This design was run with a modified .lib file in place of the original IHP SG13G2 PDK's. Gate delays, capacitances and power were changed (see the excerpt below), so these are not the results of the original IHP SG13G2. The PDK's .lef, .gds and wire RC files are unchanged.

--- src/rtl/lsu_bridge.sv ---
// lsu_bridge: turns one CPU load/store (byte/half/word, any alignment) into
// one or two word-aligned memory accesses, with lane enables, data
// alignment, load extension and a per-access ack timeout.
//
// Handshakes: a request transfers on a rising edge where req_valid and
// req_ready are both 1; req_ready is 1 only while idle. The memory side
// holds mem_req and all mem_* fields stable until a cycle with mem_ack=1,
// and that cycle completes the access. mem_ack with mem_req=0 has no effect.
// resp_valid is a one-cycle pulse with no back-pressure.
module lsu_bridge #(
  parameter int unsigned TIMEOUT = 16
) (
  input  logic        clk,
  input  logic        rst,
  input  logic        req_valid,
  output logic        req_ready,
  input  logic        req_we,
  input  logic [1:0]  req_size,
  input  logic        req_unsigned,
  input  logic [31:0] req_addr,
  input  logic [31:0] req_wdata,
  output logic        resp_valid,
  output logic [31:0] resp_rdata,
  output logic        resp_err,
  output logic        mem_req,
  output logic        mem_we,
  output logic [3:0]  mem_be,
  output logic [31:0] mem_addr,
  output logic [31:0] mem_wdata,
  input  logic        mem_ack,
  input  logic [31:0] mem_rdata,
  output logic [1:0]  dbg_state
);

  typedef enum logic [1:0] {
    IDLE = 2'd0,
    ACC0 = 2'd1,
    ACC1 = 2'd2,
    RESP = 2'd3
  } state_t;

  localparam int CW = (TIMEOUT > 1) ? $clog2(TIMEOUT) : 1;
  localparam logic [CW-1:0] CNT_LAST = CW'(TIMEOUT - 1);

  state_t        state_q, state_d;
  logic          we_q, we_d;
  logic [1:0]    size_q, size_d;
  logic          uns_q, uns_d;
  logic [31:0]   addr_q, addr_d;
  logic [31:0]   wdata_q, wdata_d;
  logic [31:0]   rdata_q, rdata_d;
  logic          err_q, err_d;
  logic [CW-1:0] cnt_q, cnt_d;

  logic [1:0]  off;
  logic [2:0]  nbytes;
  logic        crosses;
  logic [3:0]  lane_mask;
  logic [7:0]  be_wide;
  logic [63:0] wd_wide;
  logic [5:0]  sh_hi;
  logic [31:0] rd_lo;
  logic [31:0] rd_hi;
  logic [31:0] word_addr;
  logic        in_acc;
  logic        expired;

  // Alignment helpers derived from the latched request
  always_comb begin
    off       = addr_q[1:0];
    nbytes    = 3'd4;
    lane_mask = 4'b1111;
    case (size_q)
      2'b00:   begin nbytes = 3'd1; lane_mask = 4'b0001; end
      2'b01:   begin nbytes = 3'd2; lane_mask = 4'b0011; end
      default: begin nbytes = 3'd4; lane_mask = 4'b1111; end
    endcase
    crosses   = ({1'b0, off} + nbytes) > 3'd4;
    // Lanes and data laid out over two consecutive words: low half is the
    // first access, high half the second.
    be_wide   = {4'b0000, lane_mask} << off;
    wd_wide   = {32'd0, wdata_q} << {off, 3'b000};
    sh_hi     = 6'd32 - {1'b0, off, 3'b000};
    rd_lo     = mem_rdata >> {off, 3'b000};
    rd_hi     = mem_rdata << sh_hi;
    word_addr = {addr_q[31:2], 2'b00};
    in_acc    = (state_q == ACC0) || (state_q == ACC1);
    expired   = in_acc && !mem_ack && (cnt_q == CNT_LAST);
  end

  // Next-state, request latch, load assembly and wait counter
  always_comb begin
    state_d = state_q;
    we_d    = we_q;
    size_d  = size_q;
    uns_d   = uns_q;
    addr_d  = addr_q;
    wdata_d = wdata_q;
    rdata_d = rdata_q;
    err_d   = err_q;
    cnt_d   = '0;
    case (state_q)
      IDLE: begin
        if (req_valid) begin
          we_d    = req_we;
          size_d  = req_size;
          uns_d   = req_unsigned;
          addr_d  = req_addr;
          wdata_d = req_wdata;
          rdata_d = 32'd0;
          err_d   = (req_size == 2'b11);
          state_d = (req_size == 2'b11) ? RESP : ACC0;
        end
      end
      ACC0: begin
        if (mem_ack) begin
          if (!we_q) rdata_d = rd_lo;
          state_d = crosses ? ACC1 : RESP;
        end else if (expired) begin
          err_d   = 1'b1;
          state_d = RESP;
        end else begin
          cnt_d = cnt_q + 1'b1;
        end
      end
      ACC1: begin
        if (mem_ack) begin
          if (!we_q) rdata_d = rdata_q | rd_hi;
          state_d = RESP;
        end else if (expired) begin
          err_d   = 1'b1;
          state_d = RESP;
        end else begin
          cnt_d = cnt_q + 1'b1;
        end
      end
      RESP: begin
        state_d = IDLE;
      end
      default: begin
        state_d = IDLE;
      end
    endcase
  end

  // State and datapath registers; reset discards any access in flight
  always_ff @(posedge clk or posedge rst) begin
    if (rst) begin
      state_q <= IDLE;
      we_q    <= 1'b0;
      size_q  <= 2'b00;
      uns_q   <= 1'b0;
      addr_q  <= 32'd0;
      wdata_q <= 32'd0;
      rdata_q <= 32'd0;
      err_q   <= 1'b0;
      cnt_q   <= '0;
    end else begin
      state_q <= state_d;
      we_q    <= we_d;
      size_q  <= size_d;
      uns_q   <= uns_d;
      addr_q  <= addr_d;
      wdata_q <= wdata_d;
      rdata_q <= rdata_d;
      err_q   <= err_d;
      cnt_q   <= cnt_d;
    end
  end

  // Outputs decoded from state; everything idles at zero outside its phase
  always_comb begin
    req_ready  = 1'b0;
    resp_valid = 1'b0;
    resp_err   = 1'b0;
    resp_rdata = 32'd0;
    mem_req    = 1'b0;
    mem_we     = 1'b0;
    mem_be     = 4'b0000;
    mem_addr   = 32'd0;
    mem_wdata  = 32'd0;
    case (state_q)
      IDLE: req_ready = 1'b1;
      ACC0: begin
        mem_req   = 1'b1;
        mem_we    = we_q;
        mem_be    = be_wide[3:0];
        mem_addr  = word_addr;
        mem_wdata = wd_wide[31:0];
      end
      ACC1: begin
        mem_req   = 1'b1;
        mem_we    = we_q;
        mem_be    = be_wide[7:4];
        mem_addr  = word_addr + 32'd4;
        mem_wdata = wd_wide[63:32];
      end
      RESP: begin
        resp_valid = 1'b1;
        resp_err   = err_q;
        if (!we_q && !err_q) begin
          case (size_q)
            2'b00:   resp_rdata = uns_q ? {24'd0, rdata_q[7:0]}
                                        : {{24{rdata_q[7]}}, rdata_q[7:0]};
            2'b01:   resp_rdata = uns_q ? {16'd0, rdata_q[15:0]}
                                        : {{16{rdata_q[15]}}, rdata_q[15:0]};
            default: resp_rdata = rdata_q;
          endcase
        end
      end
      default: ;
    endcase
    dbg_state = state_q;
  end

endmodule

--- config.mk ---
export PLATFORM = ihp-sg13g2
export DESIGN_NAME = lsu_bridge
export DESIGN_NICKNAME = d
export VERILOG_FILES = /design/src/rtl/lsu_bridge.sv
export SDC_FILE = /design/constraint.sdc
export NUM_CORES = 1
export LEC_CHECK = 0
export BUFFER_PORTS_ARGS = -buffer_cell sg13g2_buf_2
export CORE_MARGIN = 25
export CORE_UTILIZATION = 25
export CTS_CLUSTER_DIAMETER = 50
export DETAILED_ROUTE_END_ITERATION = 8
export LIB_FILES = /design/modified/sg13g2_stdcell_typ_1p20V_25C.lib
export PLACE_DENSITY = 0.39
export SYNTH_ARGS = -nofsm -noshare
export SYNTH_HDL_FRONTEND = slang
export SYNTH_SLANG_ARGS = --single-unit
export TNS_END_PERCENT = 1
--- constraint.sdc ---
create_clock -name clk -period 2.45 [get_ports clk]
set_input_delay 0.1225 -clock clk [delete_from_list [all_inputs] [get_ports clk]]
set_output_delay 0.1225 -clock clk [all_outputs]
set_load 0.02 [all_outputs]
--- ihp-sg13g2_excerpts/config.mk ---
# From ihp-sg13g2/config.mk (excerpt)
# A value set with ?= is a default, which the design's own settings replace.
export DONT_USE_CELLS += \
sg13g2_lgcp_1 \
sg13g2_sighold \
sg13g2_slgcp_1 \
sg13g2_dfrbp_2
export MIN_ROUTING_LAYER    ?= Metal2
export MAX_ROUTING_LAYER    ?= Metal5
--- ihp-sg13g2_excerpts/tech.lef ---
# From ihp-sg13g2/lef/sg13g2_tech.lef (excerpt)
LAYER Metal1
  TYPE ROUTING ;
  DIRECTION HORIZONTAL ;
  PITCH 0.42 ;
  WIDTH 0.16 ;
END Metal1
LAYER Metal2
  TYPE ROUTING ;
  DIRECTION VERTICAL ;
  PITCH 0.48 ;
  WIDTH 0.20 ;
END Metal2
LAYER Metal3
  TYPE ROUTING ;
  DIRECTION HORIZONTAL ;
  PITCH 0.42 ;
  WIDTH 0.20 ;
END Metal3
LAYER Metal4
  TYPE ROUTING ;
  DIRECTION VERTICAL ;
  PITCH 0.48 ;
  WIDTH 0.20 ;
END Metal4
LAYER Metal5
  TYPE ROUTING ;
  DIRECTION HORIZONTAL ;
  PITCH 0.42 ;
  WIDTH 0.20 ;
END Metal5
# From ihp-sg13g2/lef/sg13g2_stdcell.lef (excerpt)
SITE CoreSite
  CLASS CORE ;
  SIZE 0.48 BY 3.78 ;
END CoreSite
--- ihp-sg13g2_excerpts/setRC.tcl ---
# From ihp-sg13g2/setRC.tcl (excerpt)
# Resistance in kohm and capacitance in pF, per um of wire. Final timing uses extracted values instead.
set_layer_rc -layer Metal2 -resistance 2.53519E-03 -capacitance 1.69121E-04
set_layer_rc -layer Metal3 -resistance 1.54329E-03 -capacitance 1.82832E-04
set_layer_rc -layer Metal4 -resistance 6.31424E-04 -capacitance 1.66454E-04
set_layer_rc -layer Metal5 -resistance 6.84051E-04 -capacitance 8.57431E-05
set_wire_rc -signal -resistance 2.07259E-03 -capacitance 1.73072E-04
set_wire_rc -clock -resistance 2.48603E-03 -capacitance 1.44812E-04
--- ihp-sg13g2_excerpts/modified/cells.lib ---
/* Modified .lib (not the original IHP SG13G2 values) */
/* Excerpt of the modified library that the flow read. Cells: for some kinds of gate, the type with
   the most total area after synthesis (run 1). It also covers part of the worst setup path after
   synthesis (run 1). Some of that path's arcs have their delay table, with only the index points
   near the path's slews and loads. Of an arc's conditions, only those that set its delay on the
   path are kept. Further tables are examples, with their first few index points only. Other cells,
   attributes and tables are omitted. */
/* /design/modified/sg13g2_stdcell_typ_1p20V_25C.lib (modified) */
library (sg13g2_stdcell_typ_1p20V_25C) {
  delay_model : table_lookup;
  capacitive_load_unit (1,pf);
  leakage_power_unit : "1pW";
  time_unit : "1ns";
  voltage_unit : "1V";
  input_threshold_pct_fall : 50;
  input_threshold_pct_rise : 50;
  nom_voltage : 1.2;
  output_threshold_pct_fall : 50;
  output_threshold_pct_rise : 50;
  slew_lower_threshold_pct_fall : 20;
  slew_lower_threshold_pct_rise : 20;
  slew_upper_threshold_pct_fall : 80;
  slew_upper_threshold_pct_rise : 80;
  power_lut_template (POWER_7x7ds1) {
    variable_1 : input_transition_time;
    variable_2 : total_output_net_capacitance;
  }
  lu_table_template (TIMING_DELAY_7x7ds1) {
    variable_1 : input_net_transition;
    variable_2 : total_output_net_capacitance;
  }
  power_lut_template (passive_POWER_7x1ds1) {
    variable_1 : input_transition_time;
  }
  cell (sg13g2_a22oi_1) {
    area : 10.8486;
    cell_leakage_power : 115.258;
    pin (Y) {
      direction : "output";
      function : "!((A1*A2)+(B1*B2))";
      timing () {
        related_pin : "A1";
        timing_sense : negative_unate;
        timing_type : combinational;
        cell_rise (TIMING_DELAY_7x7ds1) {
          index_1 ("0.0186, 0.0966, 0.174");
          index_2 ("0.001, 0.0234");
          values ( \
            "0.0389342, 0.133596", \
            "0.0590602, 0.157576", \
            "0.0710284, 0.177537" \
          );
        }
      }
    }
    pin (A1) {
      direction : "input";
      capacitance : 0.00232771;
    }
    pin (A2) {
      direction : "input";
      capacitance : 0.00232177;
    }
    pin (B1) {
      direction : "input";
      capacitance : 0.0022784;
    }
    pin (B2) {
      direction : "input";
      capacitance : 0.00226154;
    }
  }
  cell (sg13g2_and2_1) {
    area : 9.072;
    cell_leakage_power : 75.6855;
    pin (X) {
      direction : "output";
      function : "(A*B)";
      timing () {
        related_pin : "A";
        timing_sense : positive_unate;
        timing_type : combinational;
        cell_rise (TIMING_DELAY_7x7ds1) {
          index_1 ("0.0186, 0.0966");
          index_2 ("0.001, 0.0234, 0.039");
          values ( \
            "0.0623196, 0.126977, 0.168058", \
            "0.092578, 0.15815, 0.19916" \
          );
        }
      }
    }
    pin (A) {
      direction : "input";
      capacitance : 0.00246628;
    }
    pin (B) {
      direction : "input";
      capacitance : 0.00246004;
    }
  }
  cell (sg13g2_buf_1) {
    area : 7.2576;
    cell_leakage_power : 103.698;
    pin (X) {
      direction : "output";
      function : "A";
    }
    pin (A) {
      direction : "input";
      capacitance : 0.00203705;
    }
  }
  cell (sg13g2_buf_2) {
    area : 9.072;
    pin (X) {
      direction : "output";
      function : "A";
      timing () {
        related_pin : "A";
        timing_sense : positive_unate;
        timing_type : combinational;
        cell_fall (TIMING_DELAY_7x7ds1) {
          index_1 ("0.0186, 0.0966, 0.174");
          index_2 ("0.001, 0.0468");
          values ( \
            "0.0738677, 0.148307", \
            "0.117768, 0.19378", \
            "0.14663, 0.224947" \
          );
        }
      }
    }
    pin (A) {
      direction : "input";
      capacitance : 0.00235733;
    }
  }
  cell (sg13g2_buf_8) {
    area : 23.5872;
    pin (X) {
      direction : "output";
      function : "A";
      timing () {
        related_pin : "A";
        timing_sense : positive_unate;
        timing_type : combinational;
        cell_fall (TIMING_DELAY_7x7ds1) {
          index_1 ("0.0186, 0.0966");
          index_2 ("0.001, 0.1872");
          values ( \
            "0.0762794, 0.155587", \
            "0.12124, 0.202011" \
          );
        }
      }
    }
    pin (A) {
      direction : "input";
      capacitance : 0.0077092;
    }
  }
  cell (sg13g2_dfrbpq_1) {
    area : 48.9888;
    cell_leakage_power : 510.516;
    pin (Q) {
      direction : "output";
      function : "IQ";
      timing () {
        related_pin : "CLK";
        timing_sense : non_unate;
        timing_type : rising_edge;
        cell_fall (TIMING_DELAY_7x7ds1) {
          index_1 ("0.0186, 0.0966, 0.174");
          index_2 ("0.0234, 0.039, 0.0648");
          values ( \
            "0.184024, 0.214483, 0.264756", \
            "0.217231, 0.247811, 0.298057", \
            "0.239454, 0.270001, 0.320231" \
          );
        }
      }
    }
    pin (CLK) {
      direction : "input";
      capacitance : 0.00210496;
      internal_power () {
        rise_power (passive_POWER_7x1ds1) {
          index_1 ("0.0186, 0.0966");
          values ( \
            "0.0181168, 0.0174832" \
          );
        }
      }
    }
    pin (D) {
      direction : "input";
      capacitance : 0.00107891;
    }
    pin (RESET_B) {
      direction : "input";
      capacitance : 0.00386586;
    }
    ff (IQ,IQN) {
      clear : "RESET_B'";
      clocked_on : "CLK";
      next_state : "D";
    }
  }
  cell (sg13g2_inv_1) {
    area : 5.4432;
    cell_leakage_power : 57.3329;
    pin (Y) {
      direction : "output";
      function : "!(A)";
      timing () {
        related_pin : "A";
        timing_sense : negative_unate;
        timing_type : combinational;
        cell_rise (TIMING_DELAY_7x7ds1) {
          index_1 ("0.0186, 0.0966, 0.174");
          index_2 ("0.001, 0.0234, 0.039");
          values ( \
            "0.0220042, 0.0908397, 0.137107", \
            "0.0426217, 0.136296, 0.184406", \
            "0.0529215, 0.172302, 0.226024" \
          );
        }
      }
    }
    pin (A) {
      direction : "input";
      capacitance : 0.00226529;
    }
  }
  cell (sg13g2_mux2_1) {
    area : 18.144;
    cell_leakage_power : 177.364;
    pin (X) {
      direction : "output";
      function : "(!S*A0)+(S*A1)";
      timing () {
        related_pin : "S";
        timing_sense : negative_unate;
        timing_type : combinational;
        when : "(A0 * !A1)";
        cell_fall (TIMING_DELAY_7x7ds1) {
          index_1 ("0.0186, 0.0966");
          index_2 ("0.001, 0.0234");
          values ( \
            "0.134449, 0.198543", \
            "0.166832, 0.230857" \
          );
        }
      }
      internal_power () {
        related_pin : "S";
        rise_power (POWER_7x7ds1) {
          index_1 ("0.0186, 0.0966");
          index_2 ("0.001, 0.0234, 0.039");
          values ( \
            "0.00880447, 0.00917365, 0.00920032", \
            "0.00871587, 0.00906633, 0.00912298" \
          );
        }
      }
    }
    pin (A0) {
      direction : "input";
      capacitance : 0.0025303;
    }
    pin (A1) {
      direction : "input";
      capacitance : 0.002625;
    }
    pin (S) {
      direction : "input";
      capacitance : 0.00459578;
    }
  }
  cell (sg13g2_nand2_1) {
    area : 7.2576;
    cell_leakage_power : 37.373;
    pin (Y) {
      direction : "output";
      function : "!(A*B)";
      internal_power () {
        related_pin : "B";
        rise_power (POWER_7x7ds1) {
          index_1 ("0.0186, 0.0966");
          index_2 ("0.001, 0.0234, 0.039");
          values ( \
            "0.00283886, 0.00305358, 0.00301766", \
            "0.00261685, 0.00285547, 0.00286303" \
          );
        }
      }
    }
    pin (A) {
      direction : "input";
      capacitance : 0.00219331;
    }
    pin (B) {
      direction : "input";
      capacitance : 0.00226337;
    }
  }
  cell (sg13g2_nand2b_1) {
    area : 9.072;
    pin (Y) {
      direction : "output";
      function : "!(!A_N*B)";
      timing () {
        related_pin : "A_N";
        timing_sense : positive_unate;
        timing_type : combinational;
        cell_fall (TIMING_DELAY_7x7ds1) {
          index_1 ("0.0186, 0.0966");
          index_2 ("0.001, 0.0234, 0.039");
          values ( \
            "0.0438552, 0.11108, 0.155935", \
            "0.0664007, 0.134041, 0.179004" \
          );
        }
      }
    }
    pin (A_N) {
      direction : "input";
      capacitance : 0.00170406;
    }
    pin (B) {
      direction : "input";
      capacitance : 0.00229928;
    }
  }
  cell (sg13g2_nor2_1) {
    area : 7.2576;
    cell_leakage_power : 46.4372;
    pin (Y) {
      direction : "output";
      function : "!(A+B)";
    }
    pin (A) {
      direction : "input";
      capacitance : 0.00310149;
    }
    pin (B) {
      direction : "input";
      capacitance : 0.00297744;
    }
  }
  cell (sg13g2_nor3_1) {
    area : 9.072;
    pin (Y) {
      direction : "output";
      function : "!(A+B+C)";
      timing () {
        related_pin : "B";
        timing_sense : negative_unate;
        timing_type : combinational;
        cell_rise (TIMING_DELAY_7x7ds1) {
          index_1 ("0.0186, 0.0966, 0.174");
          index_2 ("0.001, 0.0234");
          values ( \
            "0.0499302, 0.189115", \
            "0.067538, 0.209226", \
            "0.0786961, 0.227593" \
          );
        }
      }
    }
    pin (A) {
      direction : "input";
      capacitance : 0.0030712;
    }
    pin (B) {
      direction : "input";
      capacitance : 0.00308271;
    }
    pin (C) {
      direction : "input";
      capacitance : 0.00295674;
    }
  }
  cell (sg13g2_o21ai_1) {
    area : 9.072;
    cell_leakage_power : 125.374;
    pin (Y) {
      direction : "output";
      function : "!((A1+A2)*B1)";
      timing () {
        related_pin : "A1";
        timing_sense : negative_unate;
        timing_type : combinational;
        cell_rise (TIMING_DELAY_7x7ds1) {
          index_1 ("0.0186, 0.0966, 0.174");
          index_2 ("0.001, 0.0234");
          values ( \
            "0.046789, 0.156539", \
            "0.0667438, 0.179222", \
            "0.0797188, 0.198635" \
          );
        }
      }
    }
    pin (A1) {
      direction : "input";
      capacitance : 0.00323669;
    }
    pin (A2) {
      direction : "input";
      capacitance : 0.00320698;
    }
    pin (B1) {
      direction : "input";
      capacitance : 0.00308124;
    }
  }
  cell (sg13g2_or2_1) {
    area : 9.072;
    cell_leakage_power : 76.9797;
    pin (X) {
      direction : "output";
      function : "(A+B)";
    }
    pin (A) {
      direction : "input";
      capacitance : 0.0021725;
    }
    pin (B) {
      direction : "input";
      capacitance : 0.00202147;
    }
  }
  cell (sg13g2_or4_1) {
    area : 14.5152;
    pin (X) {
      direction : "output";
      function : "(A+B+C+D)";
      timing () {
        related_pin : "B";
        timing_sense : positive_unate;
        timing_type : combinational;
        cell_fall (TIMING_DELAY_7x7ds1) {
          index_1 ("0.0186, 0.0966");
          index_2 ("0.001, 0.0234, 0.039");
          values ( \
            "0.114235, 0.169003, 0.194982", \
            "0.130946, 0.185813, 0.211906" \
          );
        }
      }
    }
    pin (A) {
      direction : "input";
      capacitance : 0.00227731;
    }
    pin (B) {
      direction : "input";
      capacitance : 0.00219749;
    }
    pin (C) {
      direction : "input";
      capacitance : 0.00216866;
    }
    pin (D) {
      direction : "input";
      capacitance : 0.00209642;
    }
  }
  cell (sg13g2_tielo) {
    area : 7.2576;
    cell_leakage_power : 37.0227;
    pin (L_LO) {
      direction : "output";
      function : "0";
    }
  }
  cell (sg13g2_xnor2_1) {
    area : 14.5152;
    cell_leakage_power : 144.128;
    pin (Y) {
      direction : "output";
      function : "!(A^B)";
      timing () {
        related_pin : "A";
        timing_sense : non_unate;
        timing_type : combinational;
        cell_rise (TIMING_DELAY_7x7ds1) {
          index_1 ("0.0186, 0.0966, 0.174");
          index_2 ("0.001, 0.0234");
          values ( \
            "0.0652753, 0.223698", \
            "0.0983254, 0.2623", \
            "0.118857, 0.29564" \
          );
        }
      }
    }
    pin (A) {
      direction : "input";
      capacitance : 0.00511583;
    }
    pin (B) {
      direction : "input";
      capacitance : 0.00463036;
    }
  }
}
Results with the modified .lib:
After elaboration in Yosys (flattened, before gate mapping):

Cells that the tools add are included.

* flip-flop bits (word level): 107
* input bits: 104
* word-level logic and storage cells: 82

* add/sub/neg operators: 4
* order comparisons: 1
* equal/unequal tests: 13
* shift operators: 4
* multiplexer cells: 35
* bitwise operators: 1
* reductions and logical operators: 15

Operator list (number)
* 32-bit 2-to-1 mux: 9
* 32-bit one-hot mux with 2 select lines: 3
* 32-bit one-hot mux with 3 select lines: 1
* 32-bit by 5-bit left shift with 64-bit output: 1
* 32-bit by 3-bit adder with 32-bit output (second input constant): 1
* 32-bit bitwise OR: 1
* 32-bit by 6-bit left shift with 32-bit output: 1
* 32-bit by 5-bit >> shifter with 32-bit output: 1
* 4-bit one-hot mux with 2 select lines: 2
* 4-bit 2-to-1 mux: 3
* 2-bit inequality test (second input constant): 6
* 2-bit 2-to-1 mux: 5
* 1-bit 2-to-1 mux: 9
* 2-bit one-hot mux with 4 select lines: 1
* 4-bit by 2-bit left shift with 8-bit output: 1
* 2-bit equality test (second input constant): 3
* 3-bit one-hot mux with 2 select lines: 1
* 6-bit AND reduction: 1
* 6-bit by 5-bit subtractor with 6-bit output (first input constant): 1
* 4-bit by 1-bit adder with 4-bit output (second input constant): 1
* 2-bit by 1-bit equality test with 1-bit output (second input constant): 2
* 4-bit equality test (second input constant): 1
* 2-bit zero test: 2
* 4-bit AND reduction: 1
* other kinds (11): 15

Depth between registers and ports, before layout:

Gate-level depths: netlist (run 1).

* depth in word-level cells: 7
* gate-level depth with buffers: 8
* gate-level depth less buffers: 5

Worst setup path after synthesis (run 1):

Ideal clock, no wire load.

* kind: flip-flop to output port
* start: register state_q[0] (netlist: dbg_state[0])
* end: output mem_addr[24]
* data arrival time: 1030 ps
* required time: 2328 ps
* slack: 1297 ps
* stages on the path, launching flop included: 8
* buffers on the path: 3
* path through: dfrbpq_1 buf_8 buf_2 nand2b_1 or4_1 buf_1 nor3_1 mux2_1

* word-level cells in the longest chain between the ends: 2
* elaborated cells between the ends (all ways): 3

RTL lines
* start: declaration: RTL line 45 `state_t state_q, state_d;`
* start signal: assignment: RTL line 159 `state_q <= state_d;`
* 2-bit equality test or 2-bit by 1-bit equality test with 1-bit output (tied branches): RTL line 182 `case (state_q)`
* 32-bit one-hot mux with 2 select lines (*): RTL line 182
* end: declaration: RTL line 28 `output logic [31:0] mem_addr,`

Mark *: on every way between the ends. The rest lies on a longest branch, timed or not.

Final worst setup path (run 1):

* start: register state_q[0] (netlist: dbg_state[0])
* end: register rdata_q[18]

* word-level cells in the longest chain between the ends: 3
* elaborated cells between the ends (all ways): 11

RTL lines
* 2-bit equality test (tied with other cells): RTL line 102 `case (state_q)`
* 2-bit inequality test (no line) or 3-bit nonzero test (tied branches)
* 6-bit AND reduction (no line)
* end signal: assignment: RTL line 165 `rdata_q <= rdata_d;`
* end: declaration: RTL line 51 `logic [31:0] rdata_q, rdata_d;`

Parallel ways exist; a longest one is shown, timed or not.
A chain may end at the register's enable or synchronous reset.

The excerpt's cells in the synthesized netlist (run 1):

Cells by type
* dfrbpq_1: number 107, area 5241.8 um^2
* mux2_1: number 139, area 2522.0 um^2
* nand2_1: number 76, area 551.6 um^2
* a22oi_1: number 46, area 499.0 um^2
* buf_1: number 49, area 355.6 um^2
* nor2_1: number 45, area 326.6 um^2
* and2_1: number 35, area 317.5 um^2
* o21ai_1: number 35, area 317.5 um^2
* buf_2: number 27, area 244.9 um^2
* inv_1: number 35, area 190.5 um^2
* nor3_1: number 21, area 190.5 um^2
* xnor2_1: number 7, area 101.6 um^2
* nand2b_1: number 7, area 63.5 um^2
* or2_1: number 6, area 54.4 um^2
* buf_8: number 2, area 47.2 um^2
* or4_1: number 1, area 14.5 um^2
* tielo: number 1, area 7.3 um^2
* other types (15): number 175, area 2021.2 um^2
* total: number 814, area 13067.4 um^2

Cell delays on the worst setup path before layout (run 1):

Ideal clock, no wire load.

* kind: flip-flop to output port
* clock arrival at the launching flip-flop: 0.0000 ns

Arc by arc
* dfrbpq_1: pins CLK to Q, transitions rise to fall, input slew 0.0000 ns, fanout 2, load 0.0276 pF, cell delay 0.1843 ns
* buf_8: pins A to X, transitions fall to fall, input slew 0.0802 ns, fanout 6, load 0.0147 pF, cell delay 0.1177 ns
* buf_2: pins A to X, transitions fall to fall, input slew 0.0282 ns, fanout 10, load 0.0238 pF, cell delay 0.1165 ns
* nand2b_1: pins A_N to Y, transitions fall to fall, input slew 0.0593 ns, fanout 3, load 0.0109 pF, cell delay 0.0855 ns
* or4_1: pins B to X, transitions fall to fall, input slew 0.0566 ns, fanout 1, load 0.0020 pF, cell delay 0.1249 ns
* buf_1: pins A to X, transitions fall to fall, input slew 0.0246 ns, fanout 5, load 0.0147 pF, cell delay 0.1076 ns
* nor3_1: pins B to Y, transitions fall to rise, input slew 0.0658 ns, fanout 1, load 0.0046 pF, cell delay 0.0834 ns
* mux2_1: pins S to X, transitions rise to fall, input slew 0.0707 ns, fanout 1, load 0.0200 pF, cell delay 0.2104 ns

* data arrival time: 1.0302 ns
* required time: 2.3275 ns
* slack: 1.2973 ns

Results with the modified .lib:
==> results of run 1 <==
## what timing repair did
item / 4_1_cts / 5_1_grt
hold buffers: 103 / 0
hold endpoints to repair: 94 / 0
gates resized for setup: 0 / 0
## routing by layer
metal   track usage (%)  wire length (um)  part of all wire, %  vias to the layer above
Metal3             11.6             19300                   47                       77
Metal4                0               362                 0.88                        0
Metal1                -                 -                    -                     3628
Metal2             16.5             21600                   52                     3272
Metal5                0                 0                    0                        -
## worst max-delay path by stage
stage,start,end,slack (ns),cells past startpoint
detailed placement,dbg_state[0],rdata_q[21],0.73,8
CTS,dbg_state[0],rdata_q[21],0.28,9
global route,dbg_state[0],rdata_q[17],0.06,9
global placement,dbg_state[0],rdata_q[21],0.78,8
floorplan,rst,addr_q[0],0.67,1
finish,dbg_state[0],rdata_q[18],0.29,9
## synth_stat cells (all sizes together), types with 10 or more instances
master | instances | share of area [%]
a22oi | 46 | 3.8
a21o | 18 | 1.7
and3 | 10 | 0.97
inv | 35 | 1.5
nand2 | 76 | 4.2
buf | 89 | 6.2
mux2 | 139 | 19
and2 | 35 | 2.4
o21ai | 35 | 2.4
nor2b | 10 | 0.69
a221oi | 25 | 2.8
nor3 | 23 | 1.7
dfrbpq | 107 | 40
nand3 | 16 | 1.1
a21oi | 50 | 3.5
nor2 | 45 | 2.5
## registers in the layout, summed over array words and instances, names as in the netlist
signal and count:
wdata_q 32, addr_q 32, dbg_state 2, size_q 2, uns_q 1, cnt_q 4, rdata_q 32, we_q 1
err_q 1
## worst max-delay path, cell delays in order (launching register included)
cell	delay [ns]
dfrbpq_1	0.16
buf_1	0.15
buf_1	0.22
nand2b_1	0.18
nor2_1	0.25
buf_1	0.24
buf_1	0.24
a22oi_1	0.07
a221oi_1	0.09
dlygate4sd3_1	0.46
## layout make-up
class                   instances  area share [%]
multi-input cells             582            39.4
flip-flops and latches        107            30.3
repair buffers                406            24.7
clock buffers                  17            4.33
inverters                      35            1.10
clock inverters                 5           0.157
tie cells                       2          0.0838
## power breakdown
group / internal [mW] / switching (mW)
Sequential: 5.71 / 0.491
Clock: 1.45 / 0.510
Combinational: 2.78 / 2.43
Total: 9.94 / 3.43
## logic make-up (layout without fill, tap and decap cells)
family                 after synthesis  count (layout)  share of synthesized area (%)
multiplexers                       139             139                           19.3
other                                1               2                         0.0555
AND/OR/NAND/NOR                    257             257                           17.3
buffers and inverters              124             463                           7.64
AO/OA/AOI/OAI                      174             174                           14.2
flip-flops                         107             107                           40.1
XOR/XNOR                            12              12                           1.33
==> out/metrics.yaml, run 1 <==
status: "finished with violations"
violations: "max-fanout violations"
report.final.slew_viol_count: 0
rsz0062_at_grt: "false"
hold-path-cell-count: 3
gp_congestion: 0.557
min_period_over_period_pct: 88.4
fill_cells: 3413
seq_area_um2: 5240
syn-cell-area_um2: 13100
fin_setup_tns_ns: 0
cap_violations: 0
maxSlewHeadroom_pct: 87.4
worstMarginPinSlew_ns: 0.315
dp_slack_ns: 0.730
p_leak_nw: 1500
core_um2: 51700
cts_buffers: 17
holdWs_ns: 0.0360
setup_slack_ns: 0.285
die_h_um: 279
finalClockSkew_ns: 0.00467
wl_per_cell_um: 35.8
period_needed_ns: 2.16
wirelength_um: 41300
cts.sinks: 107
final_common_cell: "buf_2"
ys_dominant_reg_cell: "dfrbpq_1"
min_to: "rdata_q[15]"
vias_per_cell: 6.05
grt_pass1_wl_um: 59500
r2r_end: "rdata_q[18]"
overflow: 0
final_cell_mix: "buf_2 (208), mux2_1 (139), dfrbpq_1 (107), dlygate4sd3_1 (103), buf_1 (94)"
grt_max_degree: 17
crit_path_end_kind: "register"
n_antenna_cell: 0
rr_startpoint: "dbg_state[0]"
synth.avg_cell_area_um2: 16.1
dr_total_vias: 6977
start_util_pct: 25.3
critPathLaunchType: "register"
ys_types: 32
first_global_vias: 7575
fin_util_pct: 33.5
drc_errors: 0
place.port_buffers: 208
drive_above_1_share_pct: 19.8
fp.dieW_um: 279
crit_fanout: 8
cts.htree.levels: 4
tritoncts: "done"
r2r_slack_ns: 0.29
dp.final_hpwl_um: 33300
fin_total_pwr_mw: 13.4
hp-start: "mem_rdata[23]"
p_per_area_nw_per_um2: 772
fp.dieArea_um2: 77600
fin_area_um2: 17300
ys_ff_latch: 107
postCtsSetupBuffers: 0
clk_transition_reported_paths_ns: 0.04
fmax_mhz: 462
drtAntennaViolNets: 0
syn2layout_area_growth_pct: 32.5
antenna_found_initial: 0
cp.required_ns: 2.71
hold_viol: 0
finalSetupViolCount: 0
synth_cells: 814
drt_first_pass_iters: 4
finalNetCount: 1255
reg2reg_depth: 9
crit_type: "register to register"
multi_input_area_um2: 6820
placed_cell_area_um2: 14900
taps: 0
pin_count: 211
cp.arrival_ns: 2.42
place_inst: 1029
final_cells: 1154
drv_fanout: 1
cts_root_buf: "buf_8"
cts_max_path_buffers: 2
ys_warn_count: 1
clk_latency_ns: 0.36
grt.total_usage_pct: 6.92
initialDrtViolationCount: 305
ys_seq_area_share_pct: 40.1
rows: 60
hp-class: "input port to register"
irDropWorstVdd_v: 0.00534
Power figures use the tool's default switching activity.
==> run 2, diff against run 1 <==
--- a/config.mk
+++ b/config.mk
@@ -7,11 +7,11 @@
 export LEC_CHECK = 0
 export BUFFER_PORTS_ARGS = -buffer_cell sg13g2_buf_2
 export CORE_MARGIN = 25
-export CORE_UTILIZATION = 25
+export CORE_UTILIZATION = 55
 export CTS_CLUSTER_DIAMETER = 50
 export DETAILED_ROUTE_END_ITERATION = 8
 export LIB_FILES = /design/modified/sg13g2_stdcell_typ_1p20V_25C.lib
-export PLACE_DENSITY = 0.39
+export PLACE_DENSITY = 0.79
 export SYNTH_ARGS = -nofsm -noshare
 export SYNTH_HDL_FRONTEND = slang
 export SYNTH_SLANG_ARGS = --single-unit
==> constraint.sdc (replaced) <==
create_clock -name clk -period 2.45 [get_ports clk]
set_input_delay 0.49 -clock clk [delete_from_list [all_inputs] [get_ports clk]]
set_output_delay 0.49 -clock clk [all_outputs]
set_load 0.02 [all_outputs]
Results with the modified .lib:
==> out/metrics.yaml, run 2 (same netlist as run 1, synthesis figures left out) <==
wl_metal3_um: 15000
hold_viol: 0
dr_total_vias: 6782
die_h_um: 204
rows: 40
finalSetupViolCount: 0
first_global_vias: 6855
routedLengthmetal2_um: 16100
crit_fanout: 8
fill_cells: 1176
cap_violations: 0
place_inst: 1025
seq_area_um2: 5240
pin_count: 211
final_cell_mix: "buf_2 (212), mux2_1 (139), dfrbpq_1 (107), buf_1 (87), nand2_1 (76)"
finalNetCount: 1148
internal_power_mw: 9.71
multi_input_area_um2: 6820
switching_share_pct: 24.8
hp-class: "register to register"
ctsHoldBuffers: 0
dp.final_hpwl_um: 26900
critPathLaunchType: "register"
seqPwrFrac_pct: 47.8
clk_transition_reported_paths_ns: 0.04
wl_per_cell_um: 31.4
status: "finished with violations"
wirelength_um: 32800
largestRegisters: "addr_q x32, rdata_q x32, wdata_q x32"
drive_above_1_share_pct: 22.2
postCtsSetupBuffers: 0
antenna_found_initial: 0
taps: 0
final_common_cell: "buf_2"
report.final.slew_viol_count: 0
grt_max_degree: 17
place.port_buffers: 208
cts_max_path_buffers: 2
n_antenna_cell: 0
fp.dieArea_um2: 41700
min_period_over_period_pct: 90.7
cts.htree.levels: 4
p_leak_nw: 415
cp.required_ns: 1.96
crit_path_end_kind: "output port"
cp.arrival_ns: 1.73
cts_root_buf: "buf_8"
drtAntennaViolNets: 0
fmax_mhz: 450
initialDrtViolationCount: 503
grt_pass1_wl_um: 48700
drv_fanout: 1
fp.dieW_um: 204
syn2layout_area_growth_pct: 19.4
violations: "max-fanout violations"
power_frac_comb_pct: 37.6
rsz0062_at_grt: "false"
maxSlewHeadroom_pct: 88.3
finalClockSkew_ns: 0.00507
clk_latency_ns: 0.35
period_needed_ns: 2.22
cts_repair_resize_count: 0
vias_per_cell: 6.48
cts_buffers: 17
drt_first_pass_iters: 4
switchingPower_mw: 3.21
drc_errors: 0
fin_total_pwr_mw: 12.9
overflow: 0
worstMarginPinSlew_ns: 0.295
crit_type: "register to output port"
p_per_area_nw_per_um2: 828
core_um2: 23200
irDropWorstVdd_v: 0.0200
clkPwrFrac_pct: 14.6
tritoncts: "done"
final_cells: 1047
start_util_pct: 56.3
grt.total_usage_pct: 10.2
fin_setup_tns_ns: 0
route.metal4.wl_um: 1820
gp_congestion: 0.574
cts.sinks: 107
==> run 2: changes by cell type in the layout (fill, tap and decap cells not counted) <==
cell	delta
buf_1	-7
buf_8	-1
buf_2	+4
dlygate4sd3_1	-103
==> run 2: path summary, 6_finish.rpt <==
path                               from            to  slack [ns]  cells after the start
min                         rdata_q[11]   rdata_q[11]        0.23                      2
max reg2reg                dbg_state[0]   rdata_q[16]        0.65                      7
min in group asynchronous           rst  dbg_state[0]        0.46                      2
min reg2reg                 rdata_q[11]   rdata_q[11]        0.23                      2
max in group asynchronous           rst    addr_q[14]        1.28                      5
max                        dbg_state[0]  mem_addr[18]        0.23                      7
==> run 2: stage by stage <==
stage	hold slack [ns]	setup slack [ns]	cell area [um2]	util [%]
after global placement	0.220	0.719	14800	63.8
after floorplan	0.211	0.304	13100	-
after detailed placement	0.223	0.566	14800	63.8
after CTS	0.232	0.181	15600	67.2
final	0.231	0.227	15600	67.2
after global routing	0.240	0.0470	15600	67.2
==> run 2: power by group through the flow <==
stage | sequential [mW] | clock [mW] | combinational (mW)
after floorplan | 5.99 | 0 | 3.63
after global placement | 6.21 | 0 | 4.77
after detailed placement | 6.22 | 0 | 4.84
after CTS | 6.18 | 1.91 | 4.86
after global routing | 6.27 | 1.98 | 5.24
final | 6.18 | 1.89 | 4.85
==> run 2: layer usage <==
| layer | GRT usage, % | part of all wire (%) |
|---|---|---|
| Metal2 | 24.6 | 49 |
| Metal3 | 16.6 | 46 |
| Metal4 | 0.589 | 5.6 |
| Metal5 | 0 | 0 |
==> run 2: cell type report <==
cell class / count / share of cell area [%]
timing repair buffer: 299 / 16.4
clock buffer: 17 / 4.80
clock inverter: 5 / 0.174
sequential: 107 / 33.6
multi-input combinational: 582 / 43.7
tie: 2 / 0.0930
inverter: 35 / 1.22
==> run 2: worst max-delay path, stage by stage, from the launching register on <==
cell and delay (ns):
dfrbpq_1 0.17, buf_1 0.17, xnor2_1 0.28, inv_1 0.21
buf_1 0.21, and2_1 0.11, mux2_1 0.11, buf_2 0.12
==> run 3, diff against run 2 <==
--- a/config.mk
+++ b/config.mk
@@ -6,12 +6,14 @@
 export NUM_CORES = 1
 export LEC_CHECK = 0
 export BUFFER_PORTS_ARGS = -buffer_cell sg13g2_buf_2
+export CAP_MARGIN = 40
 export CORE_MARGIN = 25
 export CORE_UTILIZATION = 55
 export CTS_CLUSTER_DIAMETER = 50
 export DETAILED_ROUTE_END_ITERATION = 8
 export LIB_FILES = /design/modified/sg13g2_stdcell_typ_1p20V_25C.lib
 export PLACE_DENSITY = 0.79
+export RECOVER_POWER = 25
 export SYNTH_ARGS = -nofsm -noshare
 export SYNTH_HDL_FRONTEND = slang
 export SYNTH_SLANG_ARGS = --single-unit
Results with the modified .lib:
==> out/metrics.yaml, run 3 (same netlist as run 1, synthesis figures left out) <==
fp.dieW_um: 204
largestRegisters: "addr_q x32, rdata_q x32, wdata_q x32"
critPathLaunchType: "register"
clk_latency_ns: 0.35
report.final.slew_viol_count: 0
worstMarginPinSlew_ns: 0.295
finalClockSkew_ns: 0.00486
wl_metal3_um: 14900
wirelength_um: 32800
grt.total_usage_pct: 10.2
r2r_end: "rdata_q[16]"
violations: "max-fanout violations"
place_inst: 1025
status: "finished with violations"
drtAntennaViolNets: 0
setup_slack_ns: 0.232
dp_slack_ns: 0.566
die_h_um: 204
grt_max_degree: 17
crit_fanout: 8
fin_util_pct: 67.1
period_needed_ns: 2.22
placed_cell_area_um2: 14800
fin_setup_tns_ns: 0
n_antenna_cell: 0
dr_total_vias: 6786
overflow: 0
hp-class: "register to register"
initialDrtViolationCount: 503
pin_count: 211
r2r_slack_ns: 0.65
irDropWorstVdd_v: 0.0200
maxSlewHeadroom_pct: 88.3
cap_violations: 0
fin_total_pwr_mw: 12.9
rsz0062_at_grt: "false"
postCtsSetupBuffers: 0
syn2layout_area_growth_pct: 19.3
hp-start: "rdata_q[11]"
final_cell_mix: "buf_2 (209), mux2_1 (139), dfrbpq_1 (107), buf_1 (90), nand2_1 (76)"
hold_viol: 0
holdWs_ns: 0.231
rr_startpoint: "dbg_state[0]"
min_to: "rdata_q[11]"
grt_pass1_wl_um: 48700
first_global_vias: 6855
finalSetupViolCount: 0
cts_repair_resize_count: 0
ctsHoldBuffers: 0
clk_transition_reported_paths_ns: 0.04
fp.dieArea_um2: 41700
gp_congestion: 0.574
wl_per_cell_um: 31.3
cts.sinks: 107
route.metal4.wl_um: 1870
final_cells: 1047
drc_errors: 0
final_common_cell: "buf_2"
fin_area_um2: 15600
taps: 0
cts_buffers: 17
multi_input_area_um2: 6820
core_um2: 23200
cp.required_ns: 1.96
fmax_mhz: 451
cts_root_buf: "buf_8"
p_leak_nw: 415
dp.final_hpwl_um: 26900
cp.arrival_ns: 1.73
fill_cells: 1177
min_period_over_period_pct: 90.5
start_util_pct: 56.3
reg2reg_depth: 7
cts_max_path_buffers: 2
drive_above_1_share_pct: 21.9
p_per_area_nw_per_um2: 829
drv_fanout: 1
crit_path_end_kind: "output port"
tritoncts: "done"
antenna_found_initial: 0
cts.htree.levels: 4
crit_type: "register to output port"
hold-path-cell-count: 2
routedLengthmetal2_um: 16000
rows: 40
place.port_buffers: 208
finalNetCount: 1148
vias_per_cell: 6.48
drt_first_pass_iters: 4
seq_area_um2: 5240
[run 3: layout make-up]
cell class	instances	share of cell area, %
clock buffer	17	4.81
clock inverter	5	0.175
inverter	35	1.22
multi-input combinational	582	43.7
sequential	107	33.6
tie	2	0.0931
timing repair buffer	299	16.3
[run 3: worst max-delay path by stage]
stage / endpoint / slack, ns / start
2_1_floorplan: addr_q[0] / 0.30 / rst
6_report: mem_addr[18] / 0.23 / dbg_state[0]
3_5_place_dp: mem_addr[18] / 0.57 / dbg_state[0]
5_1_grt: mem_addr[18] / 0.05 / dbg_state[0]
4_1_cts: mem_addr[18] / 0.18 / dbg_state[0]
3_3_place_gp: mem_addr[16] / 0.72 / dbg_state[0]
[run 3: per-layer routing]
layer / part of all wire [%] / GRT usage, % / up-vias
Metal1: - / - / 3414
Metal5: 0 / 0 / -
Metal4: 5.7 / 0.589 / 0
Metal3: 46 / 16.6 / 263
Metal2: 49 / 24.6 / 3109
[run 3: where the power goes]
group | switching, mW | internal (mW)
registers | 0.472 | 5.71
clock network | 0.445 | 1.45
logic | 2.29 | 2.56
[run 3: worst max-delay path: stages (launching register included)]
cell	delay [ns]
dfrbpq_1	0.17
buf_1	0.17
xnor2_1	0.28
inv_1	0.21
buf_1	0.21
and2_1	0.11
mux2_1	0.11
buf_2	0.12
